This design was run with modified .lib files in place of the original ASAP7 PDK's. Gate delays, capacitances and power were changed (see the excerpt below), so these are not the results of the original ASAP7. The PDK's .lef, .gds and wire RC files are unchanged.

**src/rtl/bin2bcd_seq.sv**
```systemverilog
// Sequential binary-to-BCD converter using iterative shift-add-3 (double dabble).
// Latency: WIDTH cycles from accepted start to done; bcd/blank update with done.
// Backpressure: none; start is only sampled in IDLE, ignored while busy, never queued.
// Optional feature: define BIN2BCD_BLANK_EN to register per-digit leading-zero blank flags.
module bin2bcd_seq #(
  parameter int WIDTH  = 16,
  parameter int DIGITS = 5
) (
  input  logic                  clk,
  input  logic                  rst,
  input  logic                  start,
  input  logic [WIDTH-1:0]      bin,
  output logic                  busy,
  output logic                  done,
  output logic [4*DIGITS-1:0]   bcd,
  output logic [DIGITS-1:0]     blank
);

  localparam int CW = $clog2(WIDTH + 1);

  typedef enum logic {
    IDLE  = 1'b0,
    SHIFT = 1'b1
  } state_t;

  state_t                    state;
  logic [WIDTH-1:0]          shreg;
  logic [4*DIGITS-1:0]       scratch;
  logic [CW-1:0]             cnt;

  logic [4*DIGITS-1:0]       adj;
  logic [4*DIGITS+WIDTH-1:0] shifted;
  logic [4*DIGITS-1:0]       nxt_scratch;
  logic [WIDTH-1:0]          nxt_shreg;
  logic                      last_shift;

  // Pre-shift correction: any digit >= 5 would exceed 9 after doubling, so bias it by 3.
  always_comb begin
    adj = scratch;
    for (int i = 0; i < DIGITS; i++) begin
      if (scratch[4*i +: 4] >= 4'd5) begin
        adj[4*i +: 4] = scratch[4*i +: 4] + 4'd3;
      end
    end
  end

  // The binary MSB walks into the BCD units digit as the pair shifts left.
  assign shifted     = {adj, shreg} << 1;
  assign nxt_scratch = shifted[4*DIGITS+WIDTH-1:WIDTH];
  assign nxt_shreg   = shifted[WIDTH-1:0];
  assign last_shift  = (state == SHIFT) && (cnt == CW'(1));

  // Conversion FSM: capture in IDLE, WIDTH shift cycles, publish result on the final one.
  always_ff @(posedge clk or negedge rst) begin
    if (!rst) begin
      state   <= IDLE;
      shreg   <= '0;
      scratch <= '0;
      cnt     <= '0;
      busy    <= 1'b0;
      done    <= 1'b0;
      bcd     <= '0;
    end else begin
      done <= 1'b0;
      case (state)
        IDLE: begin
          if (start) begin
            shreg   <= bin;
            scratch <= '0;
            cnt     <= CW'(WIDTH);
            busy    <= 1'b1;
            state   <= SHIFT;
          end
        end
        SHIFT: begin
          scratch <= nxt_scratch;
          shreg   <= nxt_shreg;
          cnt     <= cnt - CW'(1);
          if (cnt == CW'(1)) begin
            bcd   <= nxt_scratch;
            done  <= 1'b1;
            busy  <= 1'b0;
            state <= IDLE;
          end
        end
        default: state <= IDLE;
      endcase
    end
  end

`ifdef BIN2BCD_BLANK_EN
  logic [DIGITS-1:0] nxt_blank;
  logic [DIGITS-1:0] blank_q;
  logic              allz;

  // A digit blanks only if it and every digit above it are zero; units never blanks.
  always_comb begin
    nxt_blank = '0;
    allz      = 1'b1;
    for (int i = DIGITS - 1; i >= 1; i--) begin
      allz         = allz & (nxt_scratch[4*i +: 4] == 4'd0);
      nxt_blank[i] = allz;
    end
  end

  // Blank flags update in the same edge as bcd so the display never sees a mixed state.
  always_ff @(posedge clk or negedge rst) begin
    if (!rst) begin
      blank_q <= '0;
    end else if (last_shift) begin
      blank_q <= nxt_blank;
    end
  end

  assign blank = blank_q;
`else
  assign blank = '0;
`endif

endmodule

```
**config.mk**
```make
export PLATFORM = asap7
export DESIGN_NAME = bin2bcd_seq
export DESIGN_NICKNAME = d
export VERILOG_FILES = /design/src/rtl/bin2bcd_seq.sv
export SDC_FILE = /design/constraint.sdc
export NUM_CORES = 1
export LEC_CHECK = 0
export ABC_CLOCK_PERIOD_IN_PS = 340
export BUFFER_PORTS_ARGS = -buffer_cell BUFx3_ASAP7_75t_R
export CAP_MARGIN = 20
export CORE_MARGIN = 1
export CORE_UTILIZATION = 50
export CORNER = TC
export CTS_CLUSTER_SIZE = 12
export DETAILED_ROUTE_END_ITERATION = 12
export HOLD_SLACK_MARGIN = 8.0
export MAX_ROUTING_LAYER = M5
export PLACE_DENSITY = 0.77
export SYNTH_ARGS = -nofsm -noshare
export SYNTH_HDL_FRONTEND = slang
export SYNTH_SLANG_ARGS = --single-unit
export TC_NLDM_LIB_FILES = /design/modified/asap7sc7p5t_AO_RVT_TT_nldm_211120.lib /design/modified/asap7sc7p5t_INVBUF_RVT_TT_nldm_220122.lib /design/modified/asap7sc7p5t_OA_RVT_TT_nldm_211120.lib /design/modified/asap7sc7p5t_SIMPLE_RVT_TT_nldm_211120.lib /design/modified/asap7sc7p5t_SEQ_RVT_TT_nldm_220123.lib
```
**constraint.sdc**
```tcl
# times in ps, capacitances in fF
create_clock -name clk -period 340 [get_ports clk]
set_input_delay 34 -clock clk [delete_from_list [all_inputs] [get_ports clk]]
set_output_delay 34 -clock clk [all_outputs]
set_load 2 [all_outputs]
```
**asap7_excerpts/config.mk**
```make
# Some lines of asap7/config.mk
# A value set with ?= is a default, which the design's own settings replace.
export DONT_USE_CELLS          = *x1p*_ASAP7* *xp*_ASAP7*
export DONT_USE_CELLS          += SDF* ICG*
export IO_PLACER_H             ?= M4
export IO_PLACER_V             ?= M5
export PLACE_DENSITY ?= 0.60
export MIN_ROUTING_LAYER       ?= M2
export MIN_CLK_ROUTING_LAYER   ?= M4
export MAX_ROUTING_LAYER       ?= M7
```
**asap7_excerpts/tech.lef**
```lef
# Some lines of asap7/lef/asap7_tech_1x_201209.lef
LAYER M2
  TYPE ROUTING ;
  DIRECTION HORIZONTAL ;
  WIDTH 0.018 ;
  PITCH 0.045 0.036 ;
END M2
LAYER M3
  TYPE ROUTING ;
  DIRECTION VERTICAL ;
  PITCH 0.036 ;
  WIDTH 0.018 ;
END M3
LAYER M4
  TYPE ROUTING ;
  DIRECTION HORIZONTAL ;
  PITCH 0.048 ;
  WIDTH 0.024 ;
END M4
LAYER M5
  TYPE ROUTING ;
  DIRECTION VERTICAL ;
  PITCH 0.048 ;
  WIDTH 0.024 ;
END M5
LAYER M6
  TYPE ROUTING ;
  DIRECTION HORIZONTAL ;
  PITCH 0.064 ;
  WIDTH 0.032 ;
END M6
LAYER M7
  TYPE ROUTING ;
  DIRECTION VERTICAL ;
  PITCH 0.064 ;
  WIDTH 0.032 ;
  TYPE ROUTING ;
  DIRECTION VERTICAL ;
END M7
# Some lines of asap7/lef/asap7sc7p5t_28_R_1x_220121a.lef
SITE asap7sc7p5t
  CLASS CORE ;
  SIZE 0.054 BY 0.270 ;
END asap7sc7p5t
```
**asap7_excerpts/setRC.tcl**
```tcl
# Some lines of asap7/setRC.tcl
# Resistance in kohm and capacitance in fF, per um of wire. Final timing uses extracted values instead.
set_layer_rc -layer M2 -resistance 4.62311E-02 -capacitance 1.84542E-01
set_layer_rc -layer M3 -resistance 3.63251E-02 -capacitance 1.53955E-01
set_layer_rc -layer M4 -resistance 2.03083E-02 -capacitance 1.89434E-01
set_layer_rc -layer M5 -resistance 1.93005E-02 -capacitance 1.71593E-01
set_layer_rc -layer M6 -resistance 1.18619E-02 -capacitance 1.76146E-01
set_layer_rc -layer M7 -resistance 1.25311E-02 -capacitance 1.47030E-01
set_wire_rc -signal -resistance 3.23151E-02 -capacitance 1.73323E-01
set_wire_rc -clock -resistance 5.13971E-02 -capacitance 1.44549E-01
```
**asap7_excerpts/modified/cells.lib**
```liberty
/* Modified .lib (not the original ASAP7 values) */
/* Excerpt of the modified library that the flow read. Cells: for some kinds of gate, the type with
   the most instances after synthesis of the first run. It also covers part of the worst setup path
   after synthesis of the first run. Delay tables are given for some arcs of that path, cut to the
   rows and columns near its slews and loads. Where several tables fit an arc's edges, the slowest
   sets its delay; tables that set no delay on this path are left out. Further tables are examples,
   with their first few index points only. All files have the units and conditions of the first.
   Other cells, attributes and tables are omitted. */
/* /design/modified/asap7sc7p5t_AO_RVT_TT_nldm_211120.lib (modified) */
library (asap7sc7p5t_AO_RVT_TT_nldm_211120) {
  delay_model : table_lookup;
  capacitive_load_unit (1,ff);
  leakage_power_unit : "1pW";
  time_unit : "1ps";
  voltage_unit : "1V";
  nom_voltage : 0.7;
  lu_table_template (delay_template_7x7_x1) {
    variable_1 : input_net_transition;
    variable_2 : total_output_net_capacitance;
  }
  power_lut_template (power_template_7x7_x1) {
    variable_1 : input_transition_time;
    variable_2 : total_output_net_capacitance;
  }
  cell (AO21x1_ASAP7_75t_R) {
    area : 0.08748;
    leakage_power () {
      value : 120.12;
    }
    pin (Y) {
      direction : output;
      function : "(A1 * A2) + (B)";
      timing () {
        related_pin : "A2";
        timing_sense : positive_unate;
        timing_type : combinational;
        cell_rise (delay_template_7x7_x1) {
          index_1 ("20, 40, 80");
          index_2 ("0.72, 1.44, 2.88");
          values ( \
            "28.439, 32.8376, 40.9212", \
            "33.8137, 38.3284, 46.6189", \
            "41.2555, 45.8356, 54.0543" \
          );
        }
      }
      internal_power () {
        related_pin : "B";
        when : "(!A1 * !A2)";
        rise_power (power_template_7x7_x1) {
          index_1 ("5, 10");
          index_2 ("0.72, 1.44");
          values ( \
            "0.0990506, 0.103023", \
            "0.0949738, 0.0987223" \
          );
        }
      }
    }
    pin (A1) {
      direction : input;
      capacitance : 0.589387;
    }
    pin (A2) {
      direction : input;
      capacitance : 0.604221;
    }
    pin (B) {
      direction : input;
      capacitance : 0.604981;
    }
  }
}
/* /design/modified/asap7sc7p5t_INVBUF_RVT_TT_nldm_220122.lib (modified) */
library (asap7sc7p5t_INVBUF_RVT_TT_nldm_211120) {
  lu_table_template (delay_template_7x7_x1) {
    variable_1 : input_net_transition;
    variable_2 : total_output_net_capacitance;
  }
  cell (BUFx2_ASAP7_75t_R) {
    area : 0.0729;
    leakage_power () {
      value : 72.3058;
    }
    pin (Y) {
      direction : output;
      function : "A";
    }
    pin (A) {
      direction : input;
      capacitance : 0.518251;
    }
  }
  cell (BUFx3_ASAP7_75t_R) {
    area : 0.08748;
    pin (Y) {
      direction : output;
      function : "A";
      timing () {
        related_pin : "A";
        timing_sense : positive_unate;
        timing_type : combinational;
        cell_rise (delay_template_7x7_x1) {
          index_1 ("10, 20, 40");
          index_2 ("5.76, 11.52, 23.04");
          values ( \
            "23.7218, 31.6066, 46.9681", \
            "26.961, 34.7612, 50.1283", \
            "32.3295, 40.228, 55.5787" \
          );
        }
      }
    }
    pin (A) {
      direction : input;
      capacitance : 0.610702;
    }
  }
  cell (INVx1_ASAP7_75t_R) {
    area : 0.04374;
    leakage_power () {
      value : 43.485;
    }
    pin (Y) {
      direction : output;
      function : "!A";
    }
    pin (A) {
      direction : input;
      capacitance : 0.712917;
    }
  }
  cell (INVx2_ASAP7_75t_R) {
    area : 0.05832;
    pin (Y) {
      direction : output;
      function : "!A";
      timing () {
        related_pin : "A";
        timing_sense : negative_unate;
        timing_type : combinational;
        cell_rise (delay_template_7x7_x1) {
          index_1 ("40, 80, 160");
          index_2 ("1.44, 2.88");
          values ( \
            "25.2771, 34.142", \
            "34.0423, 46.3124", \
            "45.9454, 62.8752" \
          );
        }
      }
    }
    pin (A) {
      direction : input;
      capacitance : 1.37173;
    }
  }
}
/* /design/modified/asap7sc7p5t_OA_RVT_TT_nldm_211120.lib (modified) */
library (asap7sc7p5t_OA_RVT_TT_nldm_211120) {
  lu_table_template (delay_template_7x7_x1) {
    variable_1 : input_net_transition;
    variable_2 : total_output_net_capacitance;
  }
  power_lut_template (power_template_7x7_x1) {
    variable_1 : input_transition_time;
    variable_2 : total_output_net_capacitance;
  }
  cell (OA21x2_ASAP7_75t_R) {
    area : 0.10206;
    pin (Y) {
      direction : output;
      function : "(A1 * B) + (A2 * B)";
      timing () {
        related_pin : "B";
        timing_sense : positive_unate;
        timing_type : combinational;
        when : "(A1 * !A2)";
        cell_rise (delay_template_7x7_x1) {
          index_1 ("10, 20");
          index_2 ("1.44, 2.88");
          values ( \
            "27.9912, 32.4759", \
            "30.7835, 35.261" \
          );
        }
      }
    }
    pin (A1) {
      direction : input;
      capacitance : 0.75437;
    }
    pin (A2) {
      direction : input;
      capacitance : 0.795452;
    }
    pin (B) {
      direction : input;
      capacitance : 0.778809;
    }
  }
  cell (OAI21x1_ASAP7_75t_R) {
    area : 0.11664;
    leakage_power () {
      value : 68.6416;
    }
    pin (Y) {
      direction : output;
      function : "(!A1 * !A2) + (!B)";
      internal_power () {
        related_pin : "B";
        when : "(!A1 * A2)";
        rise_power (power_template_7x7_x1) {
          index_1 ("5, 10");
          index_2 ("0.72, 1.44, 2.88");
          values ( \
            "0.520224, 0.525812, 0.53479", \
            "0.505071, 0.515191, 0.518869" \
          );
        }
      }
    }
    pin (A1) {
      direction : input;
      capacitance : 1.51286;
    }
    pin (A2) {
      direction : input;
      capacitance : 1.2954;
    }
    pin (B) {
      direction : input;
      capacitance : 1.70094;
    }
  }
}
/* /design/modified/asap7sc7p5t_SIMPLE_RVT_TT_nldm_211120.lib (modified) */
library (asap7sc7p5t_SIMPLE_RVT_TT_nldm_211120) {
  lu_table_template (delay_template_7x7_x1) {
    variable_1 : input_net_transition;
    variable_2 : total_output_net_capacitance;
  }
  cell (AND3x1_ASAP7_75t_R) {
    area : 0.08748;
    leakage_power () {
      value : 70.532;
    }
    pin (Y) {
      direction : output;
      function : "(A * B * C)";
    }
    pin (A) {
      direction : input;
      capacitance : 0.542575;
    }
    pin (B) {
      direction : input;
      capacitance : 0.508774;
    }
    pin (C) {
      direction : input;
      capacitance : 0.508107;
    }
  }
  cell (AND3x2_ASAP7_75t_R) {
    area : 0.10206;
    pin (Y) {
      direction : output;
      function : "(A * B * C)";
      timing () {
        related_pin : "A";
        timing_sense : positive_unate;
        timing_type : combinational;
        cell_rise (delay_template_7x7_x1) {
          index_1 ("20, 40");
          index_2 ("2.88, 5.76");
          values ( \
            "41.2784, 49.4833", \
            "47.9516, 56.1704" \
          );
        }
      }
    }
    pin (A) {
      direction : input;
      capacitance : 0.543221;
    }
    pin (B) {
      direction : input;
      capacitance : 0.506741;
    }
    pin (C) {
      direction : input;
      capacitance : 0.537385;
    }
  }
  cell (NAND2x1_ASAP7_75t_R) {
    area : 0.08748;
    leakage_power () {
      value : 66.6019;
    }
    pin (Y) {
      direction : output;
      function : "(!A) + (!B)";
      timing () {
        related_pin : "A";
        timing_sense : negative_unate;
        timing_type : combinational;
        cell_rise (delay_template_7x7_x1) {
          index_1 ("5, 10");
          index_2 ("0.72, 1.44");
          values ( \
            "15.877, 20.4122", \
            "18.5015, 23.1856" \
          );
        }
      }
    }
    pin (A) {
      direction : input;
      capacitance : 1.16842;
    }
    pin (B) {
      direction : input;
      capacitance : 1.16859;
    }
  }
  cell (OR3x1_ASAP7_75t_R) {
    area : 0.08748;
    leakage_power () {
      value : 90.8836;
    }
    pin (Y) {
      direction : output;
      function : "(A) + (B) + (C)";
      timing () {
        related_pin : "A";
        timing_sense : positive_unate;
        timing_type : combinational;
        cell_rise (delay_template_7x7_x1) {
          index_1 ("5, 10, 20");
          index_2 ("0.72, 1.44");
          values ( \
            "13.4377, 16.5286", \
            "15.1302, 18.2152", \
            "18.034, 21.1265" \
          );
        }
      }
    }
    pin (A) {
      direction : input;
      capacitance : 0.828113;
    }
    pin (B) {
      direction : input;
      capacitance : 0.774287;
    }
    pin (C) {
      direction : input;
      capacitance : 0.774687;
    }
  }
  cell (TIEHIx1_ASAP7_75t_R) {
    area : 0.04374;
    leakage_power () {
      value : 0.868065;
    }
    pin (H) {
      direction : output;
      function : "1";
    }
  }
  cell (XNOR2x1_ASAP7_75t_R) {
    area : 0.17496;
    leakage_power () {
      value : 113.851;
    }
    pin (Y) {
      direction : output;
      function : "(A * B) + (!A * !B)";
      timing () {
        related_pin : "A";
        timing_sense : positive_unate;
        timing_type : combinational;
        when : "B";
        cell_rise (delay_template_7x7_x1) {
          index_1 ("5, 10");
          index_2 ("0.72, 1.44, 2.88");
          values ( \
            "29.3529, 32.6619, 37.9419", \
            "31.5389, 34.7024, 40.1038" \
          );
        }
      }
    }
    pin (A) {
      direction : input;
      capacitance : 1.97543;
    }
    pin (B) {
      direction : input;
      capacitance : 1.97126;
    }
  }
}
/* /design/modified/asap7sc7p5t_SEQ_RVT_TT_nldm_220123.lib (modified) */
library (asap7sc7p5t_SEQ_RVT_TT_nldm_220123) {
  lu_table_template (delay_template_7x7) {
    variable_1 : input_net_transition;
    variable_2 : total_output_net_capacitance;
  }
  power_lut_template (passive_power_template_7x1) {
    variable_1 : input_transition_time;
  }
  cell (DFFASRHQNx1_ASAP7_75t_R) {
    area : 0.37908;
    leakage_power () {
      value : 150.049;
    }
    pin (QN) {
      direction : output;
      function : "IQN";
      timing () {
        related_pin : "CLK";
        timing_sense : non_unate;
        timing_type : rising_edge;
        cell_fall (delay_template_7x7) {
          index_1 ("5, 10");
          index_2 ("2.88, 5.76, 11.52");
          values ( \
            "117.628, 141.129, 178.955", \
            "120.654, 144.155, 181.989" \
          );
        }
      }
    }
    pin (CLK) {
      direction : input;
      capacitance : 0.564737;
      internal_power () {
        when : "(!D * !RESETN * !SETN * !QN)";
        rise_power (passive_power_template_7x1) {
          index_1 ("5, 10");
          values ( \
            "0.411202, 0.406726" \
          );
        }
      }
    }
    pin (D) {
      direction : input;
      capacitance : 0.685248;
    }
    pin (RESETN) {
      direction : input;
      capacitance : 0.902544;
    }
    pin (SETN) {
      direction : input;
      capacitance : 1.31693;
    }
    ff (IQN,IQNN) {
      clear : "!SETN";
      clocked_on : "CLK";
      next_state : "!D";
      preset : "!RESETN";
    }
  }
}
```
The following results are with the modified .lib, not the original.
Yosys cells after proc, flatten, opt, wreduce, memory -nomap -nowiden
Cells that the tools add are included.
{ "word_totals": {"inputBits": 19, "elab_cells": 43, "regBits": 64} }
{ "op_classes": {"n_reduce_logical": 2, "n_lt_le_gt_ge": 5, "n_mux": 19, "eq_ne": 3, "n_bitwise": 1, "addsub": 6} }
{ "op_table": {"columns": ["op", "n"], "rows": [
  ["case mux 20 bit (2 select lines)", 1],
  ["case mux 16 bit (2 select lines)", 1],
  [">= comparator 4 x 3 -> 1 bit, second input constant", 5],
  ["two-way mux 20 bit", 1],
  ["adder 4 x 2 -> 4 bit, second input constant", 4],
  ["two-way mux 16 bit", 1],
  ["two-way mux 4 bit", 4],
  ["case mux 5 bit (2 select lines)", 1],
  ["two-way mux 1 bit", 6],
  ["equality test 5 x 1 -> 1 bit, second input constant", 1],
  ["two-way mux 5 bit", 1],
  ["subtractor 5 x 1 -> 5 bit, second input constant", 1],
  ["case mux 1 bit (2 select lines)", 2],
  ["AND reduction 2 bit", 2],
  ["adder 3 x 2 -> 3 bit, second input constant", 1],
  ["two-way mux 3 bit", 1],
  ["!= test 2 x 1 -> 1 bit, second input constant", 1],
  ["!= test 2 bit, second input constant", 1],
  ["inverter 1 bit", 1]
]} }

Longest topological paths before layout
Gate-level depths: netlist of the first run.
{ "depth": {"word_depth": 3, "depth_mapped": 6} }

Least setup slack after synthesis of the first run
Ideal clock, no wire load.
{ "synth_path": {"kind": "register -> register", "start": "register cnt[0]", "end": "register bcd[3]", "path_slack_ps": 1.7, "t_required_ps": 303.2, "setup_ps": 36.8, "t_arrival_ps": 301.5, "period_less_slack_ps": 338.3, "stages_incl_launch_ff": 6, "path_cell_list": "DFFASRHQNx1 -> INVx2 -> AND3x2 -> BUFx3 -> AO21x1 -> OA21x2"} }
{ "synth_between": {"elab_chain_len": 2} }
{ "synth_rtl": {"columns": ["element", "line_no", "text"], "rows": [
  ["start: declaration", "29", "logic [CW-1:0] cnt;"],
  ["start signal: assignment", "70", "cnt <= CW'(WIDTH);"],
  ["start signal: assignment", "78", "cnt <= cnt - CW'(1);"],
  ["equality test 5 x 1 -> 1 bit", "79", "if (cnt == CW'(1)) begin"],
  ["AND reduction 2 bit (no source line)", null, null],
  ["end signal: assignment", "80", "bcd <= nxt_scratch;"],
  ["end: declaration", "15", "output logic [4*DIGITS-1:0] bcd,"]
]} }
Every way passes these cells.
A chain may end at the register's enable or synchronous reset.

Worst setup path after layout of the first run
{ "layout_path": {"start": "register state", "end": "register scratch[14]"} }
{ "layout_between": {"elab_chain_len": 2, "word_cells_on_any_way": 3, "classes_between": "eq/ne (1); mux (1); bitwise (1)"} }
{ "layout_rtl": {"columns": ["element", "line_no", "text"], "rows": [
  ["start: declaration", "26", "state_t state;"],
  ["start signal: assignment", "56", "state <= IDLE;"],
  ["start signal: assignment", "72", "state <= SHIFT;"],
  ["start signal: assignment", "83", "state <= IDLE;"],
  ["inverter 1 bit", null, null],
  ["case mux 20 bit (2 select lines) or != test 2 bit (tied branches)", null, null],
  ["end signal: assignment", "76", "scratch <= nxt_scratch;"],
  ["end: declaration", "28", "logic [4*DIGITS-1:0] scratch;"]
]} }
Parallel ways exist; a longest one is shown, timed or not.

Cells and area after synthesis of the first run, for the excerpt's cell types
{ "synth_cells_by_type": {"columns": ["cell_type", "n", "total_area_um2"], "rows": [
  ["DFFASRHQNx1", 64, 24.261],
  ["AO21x1", 37, 3.237],
  ["INVx1", 35, 1.531],
  ["OAI21x1", 33, 3.849],
  ["NAND2x1", 29, 2.537],
  ["OA21x2", 24, 2.449],
  ["BUFx2", 18, 1.312],
  ["BUFx3", 16, 1.400],
  ["AND3x1", 13, 1.137],
  ["OR3x1", 10, 0.875],
  ["XNOR2x1", 4, 0.700],
  ["AND3x2", 1, 0.102],
  ["INVx2", 1, 0.058],
  ["TIEHIx1", 1, 0.044],
  ["types not in the excerpt (13)", 60, 7.042],
  ["all cells", 346, 50.534]
]} }

Cell delays on the worst setup path before layout of the first run
Ideal clock, no wire load.
{ "synth_launch": {"kind": "register -> register", "launch_clock_arrival_ps": 0.0} }
{ "synth_arcs": {"columns": ["cell_type", "pins", "edge_in_out", "input_slew_ps", "output_load_fF", "cell_delay_ps", "t_out_ps"], "rows": [
  ["DFFASRHQNx1", "CLK to QN", "rise to fall", 0.0, 5.11, 132.8, 132.8],
  ["INVx2", "A to Y", "fall to rise", 91.6, 1.08, 32.6, 165.4],
  ["AND3x2", "A to Y", "rise to rise", 38.7, 3.63, 49.6, 215.0],
  ["BUFx3", "A to Y", "rise to rise", 29.3, 6.04, 29.9, 244.9],
  ["AO21x1", "A2 to Y", "rise to rise", 22.1, 0.78, 29.4, 274.2],
  ["OA21x2", "B to Y", "rise to rise", 15.7, 0.69, 27.2, 301.5]
]} }
{ "synth_path_end": {"t_arrival_ps": 301.5, "t_required_ps": 303.2, "path_slack_ps": 1.7} }

The following results are with the modified .lib, not the original.
==> metrics.csv, run 1 <==
metric,value,unit
Slew Limit Fails,0,
run status,completed,
Via density,6.22,
Worst IR Drop VDD,8730,uV
post-synth top area cell,DFFASRHQNx1,
drt pass-1 iters,4,
compound-cell area share of the yosys netlist,27.9,%
worst-skew pair later-pin latency,64,ps
CP max-delay cell,DFFASRHQNx1,
final WL,877,um
syn_area_per_cell,0.146,sq um
critical path cell sequence,BUFx3 > BUFx4f > BUFx10 > AND3x1 > AO21x1,
share of cells above drive strength 1,34.9,%
vias in the first global route,3243,
die area,145,sq um
"count leader, synth",DFFASRHQNx1,
CTS buffer count,9,
CP endpoint kind,flip-flop,
Worst-path clk slew,37,ps
Initial Util,52.0,%
largest net degree at the start of global routing,65,
drt drc,0,
die height,12.1,um
H-tree levels,3,
Cell Pwr Density,27500,mW/mm^2
Slew @ Worst Pin,149,ps
FF/Latch Area,24.3,sq um
Final WS setup,12.0,ps
worst path required time,372,ps
Fmax achieved,3050,MHz
via count,3475,
Worst Skew,6.45,ps
Routability Congestion,0.569,
Synth Register Bits,64,
# IOs,46,
Final nets,501,
1st-iter DRT viols,102,
Post-Synthesis Cells,346,
# diodes,0,
"Hold Violations, Final",0,
clk root buf,BUFx2,
Area Overhead vs Synth,23.3,%
register area share after synthesis,48.0,%
CTS max path bufs,2,
reg2reg start,state$_DFF_PN0_,
core area,97.1,sq um
total power,1.71,mW
HPWL after detailed placement,630,um
"top cells by area, synth","DFFASRHQNx1, OAI21x1, AO21x1, NAND2x1, AOI21x1",
buffers and inverters on the worst path,3,
Hold Worst Slack,9.88,ps
first-pass GRT wire length,1.45,mm
Placement Rows,36,
Post-DRT Antenna Nets,0,
area occupied by multi-input gates,20.8,sq um
Sink Count,64,
grt ovf,0,
Crit Path Category,reg2reg,
Setup TNS,0,ps
Startpoint Class,flip-flop,
Post-Synthesis Cell Area,50.5,sq um
Max Fanout on Critical Path,29,
final worst path period share,96.5,%
I/O Buffers,40,
Yosys warning total,1,
RSZ-0062 raised after global routing,false,
crit-path leading delay family,buffers and inverters,
Async SR Flop Fraction,100,%
r2r endpoint,scratch[14]$_DFFE_PN0P_,
ys flop type,DFFASRHQNx1,
max cap viols,0,
Setup crit start,state$_DFF_PN0_,
Hold Path Class,in2async,
Yosys top cell area share,48.0,%
all-layer global routing usage,9.82,%
xor/xnor cell area share of the yosys netlist,1.38,%
R2R setup slack,12,ps
Simple-Gate Fraction of Synth Area,11.9,%
Post-synth top cells,"DFFASRHQNx1, AO21x1, INVx1, OAI21x1, NAND2x1",
Place WS,1.97,ps
Synth cell types,27,
Rel. slew slack,53.5,%
CTS tree,built,
minimum clock period,328,ps
DIE WIDTH,12.1,um
post-synthesis adder-cell area fraction,0,%
static leakage,26.2,nW
"Setup violations, final",0,
# fillers,539,
CP peak stage delay,105,ps
critical path arrival,360,ps
largest family of logic cells by synthesized area,compound AO/OA/AOI/OAI gates,
worst r2r path cells,5,
drt wl/cell,1.57,um
## how the worst max path moves through the flow
stage | endpoint | slack, ps | cells past startpoint
5_1_grt | bcd[17]$_DFFE_PN0P_ | 2 | 5
3_5_place_dp | scratch[2]$_DFFE_PN0P_ | 2 | 4
3_3_place_gp | scratch[10]$_DFFE_PN0P_ | 8 | 4
2_1_floorplan | bcd[3]$_DFFE_PN0P_ | 2 | 5
6_report | scratch[14]$_DFFE_PN0P_ | 12 | 5
4_1_cts | scratch[14]$_DFFE_PN0P_ | 12 | 5
## cells in the final DEF, fill, tap and decap left out, drive strengths merged
master / n
AND2: 6
AND3: 15
AND4: 1
AO21: 37
AO221: 1
AOI21: 21
BUF: 114
DFFASRHQN: 64
INV: 38
NAND2: 31
NAND3: 1
OA21: 24
OA211: 17
OAI21: 33
OR2: 1
OR3: 10
TIEHI: 64
TIELO: 5
XNOR2: 4
## worst register-to-register path: stages (launching register included)
cell and delay, ps:
DFFASRHQNx1 105, BUFx3 26, BUFx4f 36, BUFx10 59
AND3x1 45, AO21x1 25
## metrics by stage
stage / instances / util (%) / cell area, sq um
after floorplan: 413 / - / 53.5
after global placement: 520 / 60.5 / 58.7
after detailed placement: 520 / 60.5 / 58.7
after CTS: 554 / 63.7 / 61.9
after global routing: 559 / 64.2 / 62.3
final: 559 / 64.2 / 62.3
## what timing repair did
action                                  CTS  global route
hold buffers                             17             5
setup buffers                             1             0
endpoints found under the setup margin    5             2
hold endpoints to repair                 75             5
## report_power, final
group / total (mW) / internal, mW / switching (mW)
Combinational: 0.872 / 0.453 / 0.419
Sequential: 0.652 / 0.583 / 0.0683
Clock: 0.190 / 0.101 / 0.0894
## logic make-up after synthesis
group,after synthesis
other,2
AND/OR/NAND/NOR,65
buffers and inverters,78
flip-flops,64
XOR/XNOR,4
AO/OA/AOI/OAI,133
## layer usage
layer  vias up  track usage, %  wire [um]
M2        1916            16.2        316
M4          35            2.28         68
M6           0               -          0
M3         185            15.7        462
M7           -               -          0
M5           0            2.61         30
M1        1339               -          -
## registers in the layout (all words and copies together), names as in the netlist
register	count
bcd	20
scratch	20
shreg	16
cnt	5
busy	1
done	1
state	1
## area by class of cell
type                       count  share of cell area (%)
clock buffer                  15                    2.67
clock inverter                 1                  0.0936
inverter                      37                    2.67
multi-input combinational    202                    33.5
sequential                    64                    38.9
tap                           72                    3.37
tie                           69                    4.84
timing repair buffer          99                    14.0
No activity file was read; power rests on OpenSTA's default activity.
==> inputs of run 2 (changes only) <==
CELL_PAD_IN_SITES_DETAIL_PLACEMENT = 1   (was unset)
CELL_PAD_IN_SITES_GLOBAL_PLACEMENT = 1   (was unset)
CORE_UTILIZATION = 43   (was 50)
PLACE_DENSITY = 0.81   (was 0.77)
The following results are with the modified .lib, not the original.
==> run 2 against run 1 <==
Global-route usage about the same; die area up 13%; highest routed layer unchanged; combinational power about the same; sequential power up 0.9%.
==> metrics.csv, run 2 (synthesis gave the netlist of run 1 again) <==
metric,value,unit
clk root buf,BUFx4,
CTS max path bufs,2,
first-pass GRT wire length,1.61,mm
Cell Pwr Density,28200,mW/mm^2
H-tree levels,3,
Hold Worst Slack,10.4,ps
Int Pwr,1.15,mW
Slew @ Worst Pin,111,ps
Final nets,484,
via count,3446,
Worst Skew,4.42,ps
HPWL after detailed placement,693,um
Fmax achieved,3040,MHz
Initial Util,44.4,%
switching power,581,uW
"Hold Violations, Final",0,
critical path arrival,361,ps
CTS buffer count,9,
max cap viols,0,
Setup TNS,0,ps
DIE WIDTH,12.8,um
# IOs,46,
static leakage,25.6,nW
final WL,970,um
total power,1.73,mW
drt pass-1 iters,4,
R2R setup slack,11,ps
die height,12.8,um
"commonest non-fill, non-tap cell in the layout",BUFx3,
share of cells above drive strength 1,32.6,%
combinational share of power,50.2,%
RSZ-0062 raised after global routing,false,
Slew Limit Fails,0,
"Setup violations, final",0,
Area Overhead vs Synth,21.4,%
minimum clock period,329,ps
1st-iter DRT viols,88,
CP endpoint kind,flip-flop,
Placement Rows,39,
switch share,33.5,%
vias in the first global route,3478,
drt drc,0,
I/O Buffers,40,
Place WS,-3.52,ps
Crit Path Category,reg2reg,
all-layer global routing usage,9.83,%
Hold Path Class,in2reg,
die area,165,sq um
Post-DRT Antenna Nets,0,
Routability Congestion,0.573,
Worst IR Drop VDD,8660,uV
CTS tree,built,
Final WS setup,11.2,ps
worst path required time,372,ps
# fillers,812,
largest registers,"bcd (20), scratch (20), shreg (16)",
register share of total power,38.0,%
core area,114,sq um
Worst-path clk slew,24,ps
worst-skew pair later-pin latency,63,ps
run status,completed,
"commonest non-fill, non-tap cells in the layout","BUFx3, DFFASRHQNx1, TIEHIx1",
final worst path period share,96.7,%
grt ovf,0,
largest net degree at the start of global routing,65,
Via density,6.29,
clock share of power,11.8,%
Rel. slew slack,65.4,%
Sink Count,64,
fin util,53.9,%
Startpoint Class,flip-flop,
# diodes,0,
Max Fanout on Critical Path,29,
drt wl/cell,1.77,um
[run 2: cell types whose count changed in the layout (fill, tap and decap cells not counted), sizes merged]
cell and change:
INV +1, BUF -18
[run 2: routing by layer]
metal  wire length [um]  up-vias  global-route usage [%]  share of wire, %
M1                    -     1304                       -                 -
M2                  375     1955                    16.0                39
M3                  508      150                    16.2                52
M4                   56       37                    2.08               5.8
M5                   30        0                    2.47               3.1
M6                    0        0                       -                 0
M7                    0        -                       -                 0
[run 2: path summary, 6_finish.rpt]
check                                           from                endpoint  cells past startpoint
worst max-delay path                 state$_DFF_PN0_  scratch[2]$_DFFE_PN0P_                      5
worst min-delay path                          bin[8]    shreg[8]$_DFFE_PN0P_                      4
worst max register to register       state$_DFF_PN0_  scratch[2]$_DFFE_PN0P_                      5
worst min register to register  shreg[9]$_DFFE_PN0P_   shreg[10]$_DFFE_PN0P_                      1
max in group asynchronous                        rst     bcd[15]$_DFFE_PN0P_                      5
min in group asynchronous                        rst  scratch[6]$_DFFE_PN0P_                      5
[run 2: cell type report]
cell class	instances	area, sq um	share of cell area, %
Tie cell	69	3.02	4.92
Inverter	37	1.66	2.71
Clock inverter	2	0.117	0.190
Sequential cell	64	24.3	39.5
Timing Repair Buffer	82	7.44	12.1
Clock buffer	14	1.74	2.83
Multi-Input combinational cell	202	20.8	34.0
Tap cell	78	2.27	3.71
[run 2: metrics by stage]
step / cells / area [sq um]
after floorplan: 413 / 53.5
after global placement: 526 / 58.9
after detailed placement: 526 / 58.9
after CTS: 548 / 61.4
after global routing: 548 / 61.4
final: 548 / 61.4
[run 2: repair_timing]
item	4_1_cts	5_1_grt
hold buffers	5	0
setup endpoints to repair	14	0
hold endpoints to repair	65	0
setup buffers	1	0
[run 2: power by group through the flow]
stage / combinational, mW / clock (mW) / sequential (mW)
5_1_grt: 0.906 / 0.213 / 0.665
6_report: 0.870 / 0.204 / 0.658
3_5_place_dp: 0.868 / 0 / 0.670
4_1_cts: 0.875 / 0.205 / 0.659
3_3_place_gp: 0.853 / 0 / 0.669
2_1_floorplan: 0.708 / 0 / 0.663
[run 2: critical path, stage by stage (launching register included)]
cell and delay, ps:
DFFASRHQNx1 100, BUFx3 26, BUFx3 48, BUFx6f 48, AND3x1 40, AO21x1 23
==> inputs of run 3 (changes only) <==
CORE_MARGIN = unset   (was 1)
REMOVE_ABC_BUFFERS = 1   (was unset)
The following results are with the modified .lib, not the original.
==> run 3 against run 2 <==
Via count about the same; clock-buffer cell count unchanged; utilization increased by 0.50 points; combinational power decreased by 0.7%; non-clock buffer count unchanged; clock power increased by 23%; sequential share of layout area decreased by 0.36 points; critical path depth increased by 1; highest routed layer unchanged.
==> metrics.csv, run 3 (synthesis gave the netlist of run 1 again) <==
metric,value,unit
die area,165,sq um
Hold Worst Slack,9.23,ps
Fmax achieved,3040,MHz
area occupied by multi-input gates,20.8,sq um
grt ovf,0,
"commonest non-fill, non-tap cells in the layout","BUFx3, DFFASRHQNx1, TIEHIx1",
Routability Congestion,0.561,
worst r2r path cells,6,
combinational share of power,48.7,%
Hold Path Class,in2async,
CTS buffer count,9,
worst path required time,376,ps
R2R setup slack,12,ps
minimum clock period,328,ps
"commonest non-fill, non-tap cell in the layout",BUFx3,
static leakage,26.3,nW
die height,12.8,um
CP endpoint kind,flip-flop,
final worst path period share,96.6,%
RSZ-0062 raised after global routing,false,
run status,completed,
all-layer global routing usage,10.0,%
drt wl/cell,1.78,um
Place WS,-22.0,ps
Area Overhead vs Synth,22.5,%
DIE WIDTH,12.8,um
max cap viols,0,
Slew @ Worst Pin,124,ps
Worst-path clk slew,25,ps
Worst IR Drop VDD,9710,uV
r2r endpoint,bcd[14]$_DFFE_PN0P_,
critical path arrival,365,ps
FF/Latch Area,24.3,sq um
# diodes,0,
vias in the first global route,3471,
Rel. slew slack,61.4,%
Crit Path Category,reg2reg,
I/O Buffers,40,
H-tree levels,3,
drt drc,0,
Placement Rows,39,
worst-skew pair later-pin latency,64,ps
clock share of power,14.1,%
HPWL after detailed placement,703,um
Sink Count,64,
CTS tree,built,
register share of total power,37.2,%
Setup TNS,0,ps
clk root buf,BUFx4,
# fillers,789,
# IOs,46,
core area,114,sq um
switch share,33.1,%
"Setup violations, final",0,
Cell Pwr Density,28600,mW/mm^2
Post-Place Cells,525,
Max Fanout on Critical Path,11,
largest registers,"bcd (20), scratch (20), shreg (16)",
Final WS setup,11.5,ps
final non-filler cell total,548,
Worst Skew,4.06,ps
reg2reg start,state$_DFF_PN0_,
switching power,586,uW
Int Pwr,1.19,mW
first-pass GRT wire length,1.63,mm
Final nets,484,
Via density,6.28,
largest net degree at the start of global routing,65,
drt pass-1 iters,4,
via count,3444,
final WL,976,um
CTS max path bufs,2,
share of cells above drive strength 1,32.6,%
1st-iter DRT viols,109,
Initial Util,44.4,%
Post-DRT Antenna Nets,0,
Slew Limit Fails,0,
"Hold Violations, Final",0,
Startpoint Class,flip-flop,
-- run 3: critical path, cell delays in order, from the launching register on --
cell	delay (ps)
DFFASRHQNx1	100
BUFx3	27
INVx3	25
AND3x4	47
NAND2x2	29
BUFx3	35
OA21x2	35
-- run 3: worst max-delay path by stage --
stage / start / end / slack (ps) / depth (start not counted)
floorplan: state$_DFF_PN0_ / bcd[10]$_DFFE_PN0P_ / -743 / 4
global placement: state$_DFF_PN0_ / bcd[15]$_DFFE_PN0P_ / -13 / 5
detailed placement: state$_DFF_PN0_ / bcd[17]$_DFFE_PN0P_ / -22 / 5
CTS: state$_DFF_PN0_ / bcd[14]$_DFFE_PN0P_ / 14 / 6
global route: state$_DFF_PN0_ / bcd[15]$_DFFE_PN0P_ / 5 / 6
finish: state$_DFF_PN0_ / bcd[14]$_DFFE_PN0P_ / 12 / 6
-- run 3: stage by stage --
stage          power (mW)  utilization [%]  instance area (sq um)
2_1_floorplan        1.34                -                   49.8
3_3_place_gp         1.52             51.9                   59.0
3_5_place_dp         1.54             51.9                   59.0
4_1_cts              1.78             54.4                   61.8
5_1_grt              1.83             54.4                   61.9
6_report             1.77             54.4                   61.9
-- run 3: power groups by stage --
stage          combinational, mW  sequential (mW)  clock, mW
4_1_cts                    0.871            0.659      0.251
3_5_place_dp               0.864            0.672          0
6_report                   0.864            0.659      0.251
2_1_floorplan              0.601            0.738          0
5_1_grt                    0.906            0.665      0.258
3_3_place_gp               0.850            0.670          0
-- run 3: area by class of cell --
class                   count  area share [%]
clock buffers              14            3.51
clock inverters             2           0.235
inverters                  37            2.68
multi-input cells         202            33.7
flip-flops and latches     64            39.2
well taps                  78            3.67
tie cells                  69            4.87
repair buffers             82            12.2
-- run 3: per-layer routing --
| layer | vias to the layer above | GRT usage [%] | routed length, um |
|---|---|---|---|
| M1 | 1304 | - | - |
| M6 | 0 | - | 0 |
| M2 | 1934 | 15.9 | 355 |
| M4 | 38 | 2.08 | 72 |
| M3 | 168 | 16.7 | 517 |
| M5 | 0 | 2.69 | 31 |
| M7 | - | - | 0 |
-- run 3: what timing repair did --
action                                  CTS  global route
setup buffers                             1             0
endpoints found under the setup margin   24             0
endpoints found under the hold margin    65             1
hold buffers                              5             1
